File: src/rtl/stv_elastic_buffer.sv
// N-entry ready/valid elastic buffer: flopped head register plus a (DEPTH-1)-entry circular FIFO.
// Optional occupancy port level_out is enabled by defining STV_ELASTIC_BUFFER_LEVEL_EN.
module stv_elastic_buffer #(
    parameter int WIDTH = 8,
    parameter int DEPTH = 2
) (
    input  logic                       clk,
    input  logic                       arst_n,
    input  logic                       flush,
    input  logic                       valid_in,
    output logic                       ready_out,
    input  logic [WIDTH-1:0]           data_in,
    input  logic                       ready_in,
    output logic                       valid_out,
    output logic [WIDTH-1:0]           data_out
`ifdef STV_ELASTIC_BUFFER_LEVEL_EN
    ,
    output logic [$clog2(DEPTH+1)-1:0] level_out
`endif
);

    localparam int FD  = DEPTH - 1;
    localparam int PW  = (FD > 1) ? $clog2(FD) : 1;
    localparam int FDM = (FD < 2) ? 2 : FD;
    localparam int CW  = $clog2(DEPTH + 1);

    logic [CW-1:0]    count_q, count_d;
    logic [PW-1:0]    wr_ptr_q, wr_ptr_d;
    logic [PW-1:0]    rd_ptr_q, rd_ptr_d;
    logic             valid_q, ready_q;
    logic [WIDTH-1:0] head_q;
    logic [WIDTH-1:0] mem_q [FDM];

    logic push, pop;
    logic head_from_in, head_from_fifo, fifo_wr;

    function automatic logic [PW-1:0] next_ptr(input logic [PW-1:0] p);
        return (p == PW'(FD - 1)) ? '0 : p + PW'(1);
    endfunction

    always_comb begin
        push           = valid_in & ready_q;
        pop            = valid_q & ready_in;
        // An empty buffer, or one whose only beat is leaving, bypasses the FIFO.
        head_from_in   = push & ((count_q == '0) | ((count_q == CW'(1)) & pop));
        fifo_wr        = push & ~head_from_in;
        head_from_fifo = pop & (count_q > CW'(1));
        count_d        = count_q + CW'(push) - CW'(pop);
        wr_ptr_d       = fifo_wr ? next_ptr(wr_ptr_q) : wr_ptr_q;
        rd_ptr_d       = head_from_fifo ? next_ptr(rd_ptr_q) : rd_ptr_q;
        if (flush) begin
            count_d  = '0;
            wr_ptr_d = '0;
            rd_ptr_d = '0;
        end
    end

    always_ff @(posedge clk or negedge arst_n) begin
        if (!arst_n) begin
            count_q  <= '0;
            wr_ptr_q <= '0;
            rd_ptr_q <= '0;
            valid_q  <= 1'b0;
            ready_q  <= 1'b1;
        end else begin
            count_q  <= count_d;
            wr_ptr_q <= wr_ptr_d;
            rd_ptr_q <= rd_ptr_d;
            valid_q  <= (count_d != '0);
            ready_q  <= (count_d != CW'(DEPTH));
        end
    end

    // Payload storage is intentionally unreset; validity is tracked by count_q.
    always_ff @(posedge clk) begin
        if (!flush) begin
            if (head_from_in) begin
                head_q <= data_in;
            end else if (head_from_fifo) begin
                head_q <= mem_q[rd_ptr_q];
            end
            if (fifo_wr) begin
                mem_q[wr_ptr_q] <= data_in;
            end
        end
    end

    assign valid_out = valid_q;
    assign ready_out = ready_q;
    assign data_out  = head_q;

`ifdef STV_ELASTIC_BUFFER_LEVEL_EN
    assign level_out = count_q;
`endif

endmodule

File: config.mk
export PLATFORM = asap7
export DESIGN_NAME = stv_elastic_buffer
export DESIGN_NICKNAME = d
export VERILOG_FILES = /design/src/rtl/stv_elastic_buffer.sv
export SDC_FILE = /design/constraint.sdc
export NUM_CORES = 1
export LEC_CHECK = 0
export ABC_CLOCK_PERIOD_IN_PS = 246
export BUFFER_PORTS_ARGS = -buffer_cell BUFx4_ASAP7_75t_R
export CORE_MARGIN = 0.75
export CORE_UTILIZATION = 56
export CORNER = BC
export CTS_BUF_LIST = BUFx8_ASAP7_75t_R
export DETAILED_ROUTE_END_ITERATION = 10
export GPL_TIMING_DRIVEN = 0
export PLACE_DENSITY = 0.81
export SYNTH_ARGS = -nofsm -noshare
export SYNTH_HDL_FRONTEND = slang
export SYNTH_SLANG_ARGS = --single-unit
File: constraint.sdc
# times in ps, capacitances in fF
create_clock -name clk -period 246 [get_ports clk]
set_clock_uncertainty 10 [all_clocks]
set_input_delay 36.9 -clock clk [delete_from_list [all_inputs] [get_ports clk]]
set_output_delay 36.9 -clock clk [all_outputs]
set_load 5 [all_outputs]
; ---- Yosys cells after proc, flatten, opt, wreduce, memory -nomap -nowiden
; Memories as Yosys holds them, arrays and structs flattened.
; Index checks and enable logic that the tools add are counted.
[totals]
reg_bits = 14
latch_bits = 0
mem_bits_rw = 16
mem_bits_ro = 0
in_bits = 13
out_inout_bits = 10
wordCells = 41
mem_count = 1
[mem_list]
columns = memory, words, width, rd, rd_ports_with_merged_regs, write_ports, line
row1 = mem_q, 2, 8, 1, 0, 1, 32  ; logic [WIDTH-1:0] mem_q [FDM];
[classes]
n_addsub = 4
multipliers = 0
div_mod_pow = 0
n_lt_le_gt_ge = 1
n_eq_ne = 2
shifts = 0
muxes = 12
bitwise_logic = 9
n_reduce_logical = 6
[ops]
columns = cell, count
row1 = $mux 8, 2
row2 = $mux 1, 9
row3 = $reduce_bool 2->1, 4
row4 = $and 1x1->1, 6
row5 = $add 1x1->1 const B, 2
row6 = $add 2x1->2, 1
row7 = $eq 2x1->1 const B, 1
row8 = $gt 2x1->1 const B, 1
row9 = $logic_not 2->1, 1
row10 = $mux 2, 1
row11 = $ne 2x2->1 const B, 1
row12 = $not 1->1, 2
row13 = $reduce_and 2->1, 1
row14 = $sub 2x1->2, 1
row15 = $or 1x1->1, 1

; ---- Logic depth before layout (Yosys ltp)
; Gate-level depths: netlist of run 1.
[depth]
depth_word = 9
depth_mapped = 7
mapped_depth_nobuf = 5

; ---- Worst setup path after synthesis of run 1
; Ideal clock, no wire load.
[synth_timing]
path_type = reg-to-reg
start = register ready_q (netlist: ready_out)
end = register head_q[2] (netlist: data_out[2])
setup_ps = 7.5
arrival_ps = 165.0
required_ps = 228.5
setup_slack_ps = 63.4
path_stages_with_launch = 6
path_buffers = 0
period_less_slack_ps = 182.6
path_cell_list = DFFASRHQNx1 > INVx5 > NAND2x2 > AOI221x1 > OA211x2 > AO21x2
[synth_between]
elab_chain_cells = 4
elab_cells_between_ends = 5
cone_classes = 1 x mux / 2 x bitwise / 2 x reduce/logical
[synth_rtl]
columns = element, line
row1 = from (decl), 30  ; logic valid_q, ready_q;
row2 = from (signal assigned), 70  ; ready_q <= (count_d != CW'(DEPTH));
row3 = $and 1x1->1 *, 42  ; push = valid_in & ready_q;
row4 = $and 1x1->1 *, 45  ; head_from_in = push & ((count_q == '0) | ((count_q == CW'(1)) & pop));
row5 = $reduce_bool 2->1 (no line), -
row6 = $reduce_and 2->1 (no line), -
row7 = to (signal assigned), 78  ; head_q <= data_in;
row8 = to (signal assigned), 80  ; head_q <= mem_q[rd_ptr_q];
row9 = to (decl), 31  ; logic [WIDTH-1:0] head_q;
; Every way passes the cells marked *; elsewhere a longest branch is shown, timed or not.
; A chain may end at the register's enable or synchronous reset.

; ---- Final worst setup path of run 1
; Ends and elaborated chain as after synthesis.

==> summary.txt, run 1 <==
Global route
  – First-pass GRT wire length: 424 um
  – Global route overflow: 0
  – Largest net degree at the start of global routing: 12
  – All-layer global routing usage: 7.79%
  – Vias in the first global route: 991

Timing
  – Period utilization: 75.9%
  – Final Max Slew Viols: 0
  – Max-slew headroom: 83.5%
  – Slew @ Worst Pin: roughly 53 ps
  – Sum of negative setup slack: 0 ps
  – Unrepaired setup endpoints after global routing: false
  – PnR worst setup slack: 59.3 ps
  – Hold Fails Final Rpt: 0
  – Setup Viol. Count Final: 0
  – Crit path time final: between 150 and 200 ps
  – Max Freq: 5360 MHz

Power and ir drop
  – PwrDens: 37,000 nW/um^2
  – Lkg Pwr: 11.4 nW
  – Peak supply drop: between 15 and 20 mV

Cells and area
  – Fraction of layout cells with a size suffix above 1: 43.7%
  – Finished Layout Cells: between 150 and 200
  – Most frequent cells in the layout: BUFx4 (22), INVx1 (19), DFFHQNx1 (16)
  – Final nets: ~160
  – Commonest non-fill, non-tap cell in the layout: BUFx4
  – # diodes: 0
  – Layout Area Growth over Synthesis: 28.7%

Logic synthesis
  – Adder-cell area share of the yosys netlist: 0%
  – Async SR Flop Fraction: 20.0%
  – Count of different cell masters after synthesis: 28
  – Combinational family with the most area after synthesis: compound AO/OA/AOI/OAI gates
  – Xor/xnor share of the synthesized area: 3.29%
  – Yosys warnings: 2
  – Synthesized area per cell: 0.130 sq um
  – Netlist Area Pre-Place: 14.6 sq um
  – Post-Syn Instances: 112
  – Simple-gate share of the synthesized area: a little under an eighth
  – Post-synthesis sequential area ratio: 42.3%
  – Synth Register Bits: 20
  – Top FF cell, synth: DFFHQNx1
  – Compound-gate portion of the synthesized area: between 30 and 40%

Critical path
  – Setup crit start kind: flip-flop
  – Crit-path max FO: 8
  – R2r setup slk: about 60 ps
  – Crit path capture type: flip-flop
  – Critical Path RT: 266 ps
  – Worst EP arrival: ~210 ps
  – Critical setup path kind: flip-flop to flip-flop

Placement
  – Post-DP HPWL: 198 um
  – Pre-CTS WS: 54.7 ps
  – IO buf count: 22
  – Dpl cells: 173
  – Final GP Congestion: 0.515

Clock tree
  – CTS resizes: 0
  – H-Tree Depth: 1
  – CTS tree: built
  – Post-CTS Setup Bufs: 0
  – Root buf cell: BUFx8
  – Latest clock arrival within the worst-skew pair: 34 ps
  – Clk sinks: 20
  – Clk buf depth: 2
  – Clock slew at reported path FFs: 11 ps
  – TritonCTS buffer count: 3
  – CTS Hold Bufs: 1

Detailed routing
  – Total Wirelength: 251 um
  – Antenna viol nets, final: 0
  – First-pass iteration count of the detailed router: 4
  – DRC viols: 0
  – Routed wl M4: 24 um
  – Routed len/inst: 1.41 um
  – DR vias: ~1,000
  – Detailed Route Iter0 Violations: 10
  – Via/cell ratio: approximately 5.9
  – M3 routed WL: 119 um
  – M2 WL: 95 um

Flow run
  – Max Cap Viol: 0

Die
  – Core footprint: approximately 25 sq um
  – Die Span Y: 6.61 um
  – Horiz. Die Dim: approximately 6.6 um
  – Initial Util: 59.2%
  – Ports: 23
  – Std-Cell Rows: 18
  – Die area: 43.7 sq um

Run status
  – Status: finished, final reports clean

Worst hold path
  – Worst Hold Class: input port to async pin
[path summary, 6_finish.rpt]
path	depth (start not counted)	startpoint	endpoint
worst min-delay path	2	arst_n	valid_out
worst max register to register	5	ready_out	data_out[2]
worst max-delay path	5	ready_out	data_out[2]
min in group clk	2	flush	count_q[0]
max in group asynchronous	2	arst_n	ready_out
worst min register to register	1	data_out[6]	data_out[6]
[sequential cells by signal, summed over array words and instances (netlist names)]
register   count
data_out       8
mem_q          8
count_q        2
ready_out      1
valid_out      1
[routing by layer]
layer / part of all wire [%] / track usage, %
M7: 0 / 0
M2: 38 / 18.6
M3: 47 / 14.3
M5: 4.0 / 2.77
M6: 0 / 0
M4: 9.6 / 2.57
[per-stage QoR]
step / util, % / hold slack [ps] / power (mW) / area, sq um
2_1_floorplan: - / 1.11 / 0.514 / 14.7
3_3_place_gp: 73.1 / 25.9 / 0.581 / 18.0
3_5_place_dp: 73.1 / 26.3 / 0.587 / 18.0
4_1_cts: 76.2 / 0.837 / 0.698 / 18.8
5_1_grt: 76.2 / 0.283 / 0.718 / 18.8
6_report: 76.2 / 0.395 / 0.696 / 18.8
[synthesized netlist by cell type, types with 2 or more instances]
master / number / area [sq um]
AOI21x1: 6 / 0.700
OA21x2: 10 / 1.02
OR3x1: 2 / 0.175
DFFASRHQNx1: 4 / 1.52
DFFHQNx1: 16 / 4.67
INVx1: 19 / 0.831
OA211x2: 9 / 1.05
NAND2x1: 11 / 0.962
BUFx3: 3 / 0.262
XNOR2x2: 3 / 0.481
AO21x2: 2 / 0.204
AO21x1: 11 / 0.962
[report_power, final]
group | switching (mW) | internal [mW]
clock network | 0.0390 | 0.0734
logic | 0.150 | 0.170
registers | 0.0416 | 0.221
total | 0.231 | 0.465
[critical path: stages (launching register included)]
cell and delay, ps:
DFFASRHQNx1 56, INVx5 9, NAND2x2 16, AOI221x1 31, OA211x2 42, AO21x2 18
[cell families (layout without fill, tap and decap cells)]
kind of cell | count (synthesis) | after routing
xor+xnor | 3 | 3
other cells | 1 | 4
buf+inv | 27 | 54
simple gates | 19 | 19
flops | 20 | 20
compound gates | 42 | 42
[layout make-up]
type	instances	area, sq um
tap	36	1.05
tie	4	0.175
inverter	21	1.02
sequential	20	6.18
fill	153	5.86
clock buffer	4	0.700
multi-input combinational	64	6.77
timing repair buffer	23	2.32
buffer	6	0.598
Power figures use the tool's default switching activity.
==> run 2, diff against run 1 <==
==> config.mk (replaced) <==
export PLATFORM = asap7
export DESIGN_NAME = stv_elastic_buffer
export DESIGN_NICKNAME = d
export VERILOG_FILES = /design/src/rtl/stv_elastic_buffer.sv
export SDC_FILE = /design/constraint.sdc
export NUM_CORES = 1
export LEC_CHECK = 0
export ABC_CLOCK_PERIOD_IN_PS = 168
export BUFFER_PORTS_ARGS = -buffer_cell BUFx4_ASAP7_75t_R
export CORE_MARGIN = 0.75
export CORE_UTILIZATION = 51
export CORNER = BC
export CTS_BUF_LIST = BUFx8_ASAP7_75t_R
export DETAILED_ROUTE_END_ITERATION = 10
export GPL_TIMING_DRIVEN = 0
export PLACE_DENSITY = 0.78
export SYNTH_ARGS = -nofsm -noshare
export SYNTH_HDL_FRONTEND = slang
export SYNTH_SLANG_ARGS = --single-unit
==> constraint.sdc (replaced) <==
# times in ps, capacitances in fF
create_clock -name clk -period 168 [get_ports clk]
set_clock_uncertainty 10 [all_clocks]
set_input_delay 25.2 -clock clk [delete_from_list [all_inputs] [get_ports clk]]
set_output_delay 25.2 -clock clk [all_outputs]
set_load 5 [all_outputs]
==> run 2 against run 1 <==
  * The run now ends with negative setup slack unresolved
  * Sequential share of layout area decreased by 2.6 points
  * First-iteration DRC count increased by 10%
  * Register-to-register slack worse by 69 ps
  * Total power is 53% higher
  * Count of clock-buffer cells in the layout is 1 lower
  * Global-route usage shrank 0.51 points
  * Largest power group unchanged
==> summary.txt, run 2 (synthesis results as in run 1) <==
Detailed routing
  – Via/cell ratio: 5.81 (was 5.87)
  – Detailed Route Iter0 Violations: 11 (was 10)
  – First-pass iteration count of the detailed router: 2 (was 4)
  – DRC viols: 0 (unchanged)
  – Total Wirelength: 260 um (was 251 um)
  – Routed len/inst: 1.37 um (was 1.41 um)
  – DR vias: 1,104 (was 1,045)
  – Routed wl M4: 17 um (was 24 um)
  – Antenna viol nets, final: 0 (unchanged)
  – M3 routed WL: 133 um (was 119 um)
  – M2 WL: 99 um (was 95 um)

Power and ir drop
  – Sw frac: 34.3% (was 33.2%)
  – PwrDens: 52,100 nW/um^2 (was 37,000 nW/um^2)
  – Comb pwr share: 49.4% (was 46.1%)
  – Lkg Pwr: 13.7 nW (was 11.4 nW)
  – Clk pwr share: 13.8% (was 16.1%)
  – Peak supply drop: 23.5 mV (was 15.6 mV)
  – Net switching power: 0.365 mW (was 0.231 mW)
  – Sequential share of power: 36.8% (was 37.8%)
  – Internal power: 0.700 mW (was 0.465 mW)

Critical path
  – R2r worst-path depth: 6 (was 5)
  – Worst EP arrival: 199 ps (was 207 ps)
  – Critical setup path kind: flip-flop to flip-flop (unchanged)
  – Crit path capture type: flip-flop (unchanged)
  – Crit-path max cell delay: 56 ps (about the same)
  – CP max-delay cell: DFFASRHQNx1 (unchanged)
  – Crit-path max FO: 9 (was 8)
  – Critical Path RT: 189 ps (was 266 ps)
  – CP Cell Sequence: INVx5 -> AND3x1 -> BUFx3 -> NAND2x2 -> OA211x2 -> AO21x2 (was INVx5 -> NAND2x2 -> AOI221x1 -> OA211x2 -> AO21x2)
  – Setup crit start kind: flip-flop (unchanged)

Placement
  – Final GP Congestion: 0.471 (was 0.515)
  – Dpl cells: 175 (was 173)
  – IO buf count: 22 (unchanged)
  – Post-DP HPWL: 182 um (was 198 um)

Run status
  – Status: complete, but fails checks (was finished, final reports clean)
  – Failing checks: negative setup slack

Timing
  – Final Max Slew Viols: 0 (unchanged)
  – Max-slew headroom: 83.5% (about the same)
  – Hold Fails Final Rpt: 0 (unchanged)
  – Period utilization: 106% (was 75.9%)
  – Slew @ Worst Pin: 52.9 ps (was 52.6 ps)
  – Unrepaired setup endpoints after global routing: true (was false)
  – Max Freq: 5630 MHz (was 5360 MHz)
  – PnR worst setup slack: -9.55 ps (was 59.3 ps)
  – Crit path time final: 178 ps (was 187 ps)
  – Sum of negative setup slack: -107 ps (was 0 ps)
  – Setup Viol. Count Final: 20 (was 0)

Cells and area
  – Fraction of layout cells with a size suffix above 1: 52.6% (was 43.7%)
  – Most frequent cells in the layout: BUFx4 (23), INVx1 (19), DFFHQNx1 (16) (was BUFx4 (22), INVx1 (19), DFFHQNx1 (16))
  – # diodes: 0 (unchanged)
  – Layout Area Growth over Synthesis: 40.0% (was 28.7%)
  – Seq. cell area: 6.18 sq um (unchanged)
  – Final nets: 166 (was 156)
  – Fillers: 146 (was 153)
  – Commonest non-fill, non-tap cell in the layout: BUFx4 (unchanged)
  – Finished Layout Cells: 190 (was 178)
  – Footprint of the multi-input gates: 7.19 sq um (was 6.77 sq um)

Global route
  – First-pass GRT wire length: 446 um (was 424 um)
  – Vias in the first global route: 1,075 (was 991)
  – Largest net degree at the start of global routing: 13 (was 12)
  – Global route overflow: 0 (unchanged)
  – All-layer global routing usage: 7.27% (was 7.79%)

Worst hold path
  – Worst Hold Class: input port to async pin (unchanged)

Die
  – Std-Cell Rows: 19 (was 18)
  – Initial Util: 53.3% (was 59.2%)
  – Ports: 23 (unchanged)
  – Die Span Y: 6.85 um (was 6.61 um)
  – Die area: 46.9 sq um (was 43.7 sq um)
  – Core footprint: 27.4 sq um (was 24.7 sq um)
  – Horiz. Die Dim: 6.85 um (was 6.61 um)

Clock tree
  – Clock slew at reported path FFs: 12 ps (was 11 ps)
  – Clk buf depth: 2 (unchanged)
  – CTS tree: built (unchanged)
  – TritonCTS buffer count: 3 (unchanged)
  – Clk sinks: 20 (unchanged)
  – Root buf cell: BUFx8 (unchanged)
  – H-Tree Depth: 1 (unchanged)
  – Latest clock arrival within the worst-skew pair: 34 ps (about the same)

Flow run
  – Max Cap Viol: 0 (unchanged)
## run 2: cell count changes in the layout (fill, tap and decap cells not counted), moves of 2 or more
cell and delta:
BUFx2 +2, BUFx3 +2, BUFx6f +4, NAND2x1 -7
NAND2x2 +7
## run 2: what timing repair did
action	4_1_cts	5_1_grt
hold endpoints to repair	5	0
hold buffers	3	0
resized for setup	3	4
gates cloned	1	1
pin swaps	5	5
endpoints found under the setup margin	17	20
setup buffers	6	0
## run 2: metal layers
| metal | up-vias | part of all wire, % | GRT usage, % |
|---|---|---|---|
| M7 | - | 0 | 0 |
| M6 | 0 | 0 | 0 |
| M5 | 0 | 3.8 | 3.48 |
| M4 | 15 | 6.5 | 1.81 |
| M3 | 55 | 51 | 15.2 |
| M2 | 590 | 38 | 14.9 |
| M1 | 444 | - | - |
## run 2: final cells by class
| class | instances | share of cell area (%) |
|---|---|---|
| tie | 4 | 0.855 |
| sequential | 20 | 30.2 |
| clock buffer | 3 | 2.57 |
| inverter | 21 | 4.99 |
| tap | 38 | 5.42 |
| multi-input combinational | 64 | 35.1 |
| clock inverter | 1 | 0.356 |
| buffer | 6 | 4.06 |
| timing repair buffer | 33 | 16.4 |
## run 2: critical path, delay by kind of cell (launching register included)
family,cells,cell delay [ps]
AND/OR/NAND/NOR,2,32
flip-flops,1,56
AO/OA/AOI/OAI,2,43
buffers and inverters,2,31
## run 2: power by group through the flow
stage,clock [mW],combinational (mW),sequential [mW]
after detailed placement,0,0.483,0.395
after global placement,0,0.479,0.393
after CTS,0.148,0.516,0.390
after global routing,0.154,0.548,0.398
after floorplan,0,0.385,0.388
final,0.147,0.526,0.392
## run 2: metrics by stage
stage	util, %	hold WS (ps)	setup slack [ps]	total power [mW]	area, sq um
global placement	67.5	13.6	-19.4	0.872	18.5
finish	74.6	1.03	-9.55	1.06	20.5
floorplan	-	-10.6	-12.1	0.773	15.2
CTS	73.8	1.38	-10.5	1.05	20.3
global route	74.6	0.347	-13.5	1.10	20.5
detailed placement	67.5	14.2	-19.4	0.878	18.5
## run 2: path summary, 6_finish.rpt
check	start	endpoint	slack [ps]
worst max-delay path	ready_out	data_out[2]	-10
worst min-delay path	arst_n	valid_out	1
worst max register to register	ready_out	data_out[2]	-10
worst min register to register	data_out[3]	data_out[3]	26
max in group asynchronous	arst_n	ready_out	130
min in group clk	data_in[1]	mem_q[0][1]	1
==> run 3, diff against run 2 <==
--- a/config.mk
+++ b/config.mk
@@ -5,7 +5,7 @@
 export SDC_FILE = /design/constraint.sdc
 export NUM_CORES = 1
 export LEC_CHECK = 0
-export ABC_CLOCK_PERIOD_IN_PS = 168
+export ABC_CLOCK_PERIOD_IN_PS = 150
 export BUFFER_PORTS_ARGS = -buffer_cell BUFx4_ASAP7_75t_R
 export CORE_MARGIN = 0.75
 export CORE_UTILIZATION = 51
==> constraint.sdc (replaced) <==
# times in ps, capacitances in fF
create_clock -name clk -period 150 [get_ports clk]
set_clock_uncertainty 10 [all_clocks]
set_input_delay 22.5 -clock clk [delete_from_list [all_inputs] [get_ports clk]]
set_output_delay 22.5 -clock clk [all_outputs]
set_load 5 [all_outputs]
==> run 3 against run 2 <==
  * The flow still finishes with violations (negative setup slack)
  * Final area grew 5.9%
  * Combinational power grew 17%
  * Non-clock buffer count grew 14
  * Sequential cell count is the same
  * Total power grew 14%
  * Global-route usage grew 0.52 points
  * Cell count grew 7.4%
  * Register-to-register slack lost 12 ps
  * Critical endpoint is now mem_q[0][4]
==> summary.txt, run 3 (synthesis results as in run 1) <==
Critical path
  – R2r worst-path depth: 6 (unchanged)
  – CP Cell Sequence: OR3x1 -> AO21x1 -> BUFx6f -> BUFx12f -> NAND2x2 -> OA21x2 (was INVx5 -> AND3x1 -> BUFx3 -> NAND2x2 -> OA211x2 -> AO21x2)
  – FF-to-FF End: mem_q[0][4] (was data_out[2])
  – Crit path capture type: flip-flop (unchanged)
  – Critical setup path kind: flip-flop to flip-flop (unchanged)
  – R2r setup slk: -22 ps (was -10 ps)
  – Reg-to-Reg Start: ready_out (unchanged)
  – Crit-path max cell delay: 56 ps (about the same)
  – Critical Path RT: 167 ps (was 189 ps)
  – Crit-path max FO: 5 (was 9)
  – Setup crit start kind: flip-flop (unchanged)
  – Worst EP arrival: 189 ps (was 199 ps)
  – CP max-delay cell: DFFASRHQNx1 (unchanged)

Global route
  – Grt M2 use: 17.5% (was 14.9%)
  – Largest net degree at the start of global routing: 13 (unchanged)
  – M3 GRT Util: 15.3% (was 15.2%)
  – Most Crowded Layer GR: M2 (was M3)
  – M4 global-route usage: 1.81% (unchanged)
  – First-pass GRT wire length: 483 um (was 446 um)
  – Global route overflow: 0 (unchanged)
  – Vias in the first global route: 1,137 (was 1,075)
  – All-layer global routing usage: 7.79% (was 7.27%)

Cells and area
  – Finished Layout Cells: 204 (was 190)
  – Commonest non-fill, non-tap cell in the layout: BUFx4 (unchanged)
  – # diodes: 0 (unchanged)
  – Final nets: 180 (was 166)
  – Fraction of layout cells with a size suffix above 1: 55.4% (was 52.6%)
  – Layout Area Growth over Synthesis: 48.3% (was 40.0%)
  – Fillers: 132 (was 146)
  – Most frequent cells in the layout: BUFx4 (22), INVx1 (19), DFFHQNx1 (16) (was BUFx4 (23), INVx1 (19), DFFHQNx1 (16))

Worst hold path
  – Hold path startpoint: flush
  – Hold Path Cell Cnt: 3
  – Worst Hold Class: input port to flip-flop (was input port to async pin)
  – End point of the worst hold path: count_q[0]

Run status
  – Failing checks: negative setup slack (unchanged)
  – Status: complete, but fails checks (unchanged)

Clock tree
  – CTS tree: built (unchanged)
  – TritonCTS buffer count: 3 (unchanged)
  – Latest clock arrival within the worst-skew pair: 34 ps (about the same)
  – Clk buf depth: 2 (unchanged)
  – Root buf cell: BUFx8 (unchanged)
  – H-Tree Depth: 1 (unchanged)
  – Clock slew at reported path FFs: 12 ps (about the same)
  – Clk sinks: 20 (unchanged)

Placement
  – Post-DP HPWL: 182 um (about the same)
  – IO buf count: 22 (unchanged)
  – Final GP Congestion: 0.470 (was 0.471)
  – Dpl cells: 175 (unchanged)

Die
  – Die Span Y: 6.85 um (unchanged)
  – Initial Util: 53.3% (unchanged)
  – Std-Cell Rows: 19 (unchanged)
  – Ports: 23 (unchanged)
  – Core footprint: 27.4 sq um (unchanged)
  – Horiz. Die Dim: 6.85 um (unchanged)
  – Die area: 46.9 sq um (unchanged)

Detailed routing
  – Via/cell ratio: 5.70 (was 5.81)
  – Total Wirelength: 293 um (was 260 um)
  – Routed len/inst: 1.44 um (was 1.37 um)
  – Antenna viol nets, final: 0 (unchanged)
  – DR vias: 1,162 (was 1,104)
  – DRC viols: 0 (unchanged)
  – First-pass iteration count of the detailed router: 4 (was 2)
  – Detailed Route Iter0 Violations: 16 (was 11)

Timing
  – Max Freq: 5820 MHz (was 5630 MHz)
  – Setup Viol. Count Final: 21 (was 20)
  – Slew @ Worst Pin: 41.0 ps (was 52.9 ps)
  – Final Max Slew Viols: 0 (unchanged)
  – Max-slew headroom: 87.2% (was 83.5%)
  – Crit path time final: 172 ps (was 178 ps)
  – Period utilization: 115% (was 106%)
  – PnR worst setup slack: -21.8 ps (was -9.55 ps)
  – Unrepaired setup endpoints after global routing: true (unchanged)
  – Hold Fails Final Rpt: 0 (unchanged)

Power and ir drop
  – Peak supply drop: 26.6 mV (was 23.5 mV)
  – PwrDens: 56,100 nW/um^2 (was 52,100 nW/um^2)
  – Lkg Pwr: 14.8 nW (was 13.7 nW)
  – PnR Total Power: 1.21 mW (was 1.06 mW)

Flow run
  – Max Cap Viol: 0 (unchanged)
run 3: changes by cell type in the layout (fill, tap and decap cells not counted), sizes merged:
| cell | before | now |
|---|---|---|
| BUF | 42 | 56 |
run 3: layout make-up:
cell class / count / area (sq um) / share of cell area (%)
Sequential cell: 20 / 6.18 / 28.5
Tie cell: 4 / 0.175 / 0.808
Multi-Input combinational cell: 64 / 7.13 / 32.9
Clock inverter: 1 / 0.0729 / 0.336
Clock buffer: 3 / 0.525 / 2.42
Timing Repair Buffer: 47 / 4.52 / 20.9
Inverter: 21 / 1.02 / 4.71
Buffer: 6 / 0.933 / 4.31
Tap cell: 38 / 1.11 / 5.11
run 3: worst max path at each step:
stage / start / end / cells after the start
after floorplan: ready_out / data_out[2] / 5
after global placement: ready_out / data_out[2] / 5
after detailed placement: ready_out / data_out[4] / 5
after CTS: ready_out / valid_out / 6
after global routing: ready_out / mem_q[0][4] / 6
final: ready_out / mem_q[0][4] / 6
run 3: per-stage QoR:
step           setup TNS, ps  cell area (sq um)  util (%)  hold slack [ps]  setup slack, ps
2_1_floorplan           -467               15.2         -            -13.3            -30.1
3_3_place_gp            -538               18.5      67.5             11.7            -37.6
3_5_place_dp            -547               18.5      67.5             11.7            -38.4
4_1_cts                 -414               21.4      78.0             5.10            -22.1
5_1_grt                 -489               21.7      79.0             7.17            -26.1
6_report                -403               21.7      79.0             7.43            -21.8
run 3: repair_timing:
item / in CTS / in global routing
setup buffers: 8 / 3
pin swaps: 12 / 3
resized for setup: 10 / 0
hold buffers: 12 / 0
hold endpoints to repair: 13 / 0
gates cloned: 2 / 0
setup endpoints to repair: 21 / 21
run 3: power by group:
part | switching (mW) | internal, mW | total (mW)
Clock | 0.0700 | 0.0943 | 0.164
Combinational | 0.272 | 0.346 | 0.618
Sequential | 0.0696 | 0.363 | 0.433
run 3: worst max-delay path, delay by kind of cell (launching register included):
family                 cells  cell delay (ps)
buffers and inverters      2               30
flip-flops                 1               56
AO/OA/AOI/OAI              2               35
AND/OR/NAND/NOR            2               32
run 3: metal layers:
| metal | wire [um] | vias up | share of wire [%] |
|---|---|---|---|
| M2 | 110 | 603 | 38 |
| M5 | 13 | 0 | 4.4 |
| M3 | 144 | 72 | 49 |
| M4 | 25 | 15 | 8.5 |
| M7 | 0 | - | 0 |
| M6 | 0 | 0 | 0 |
| M1 | - | 472 | - |
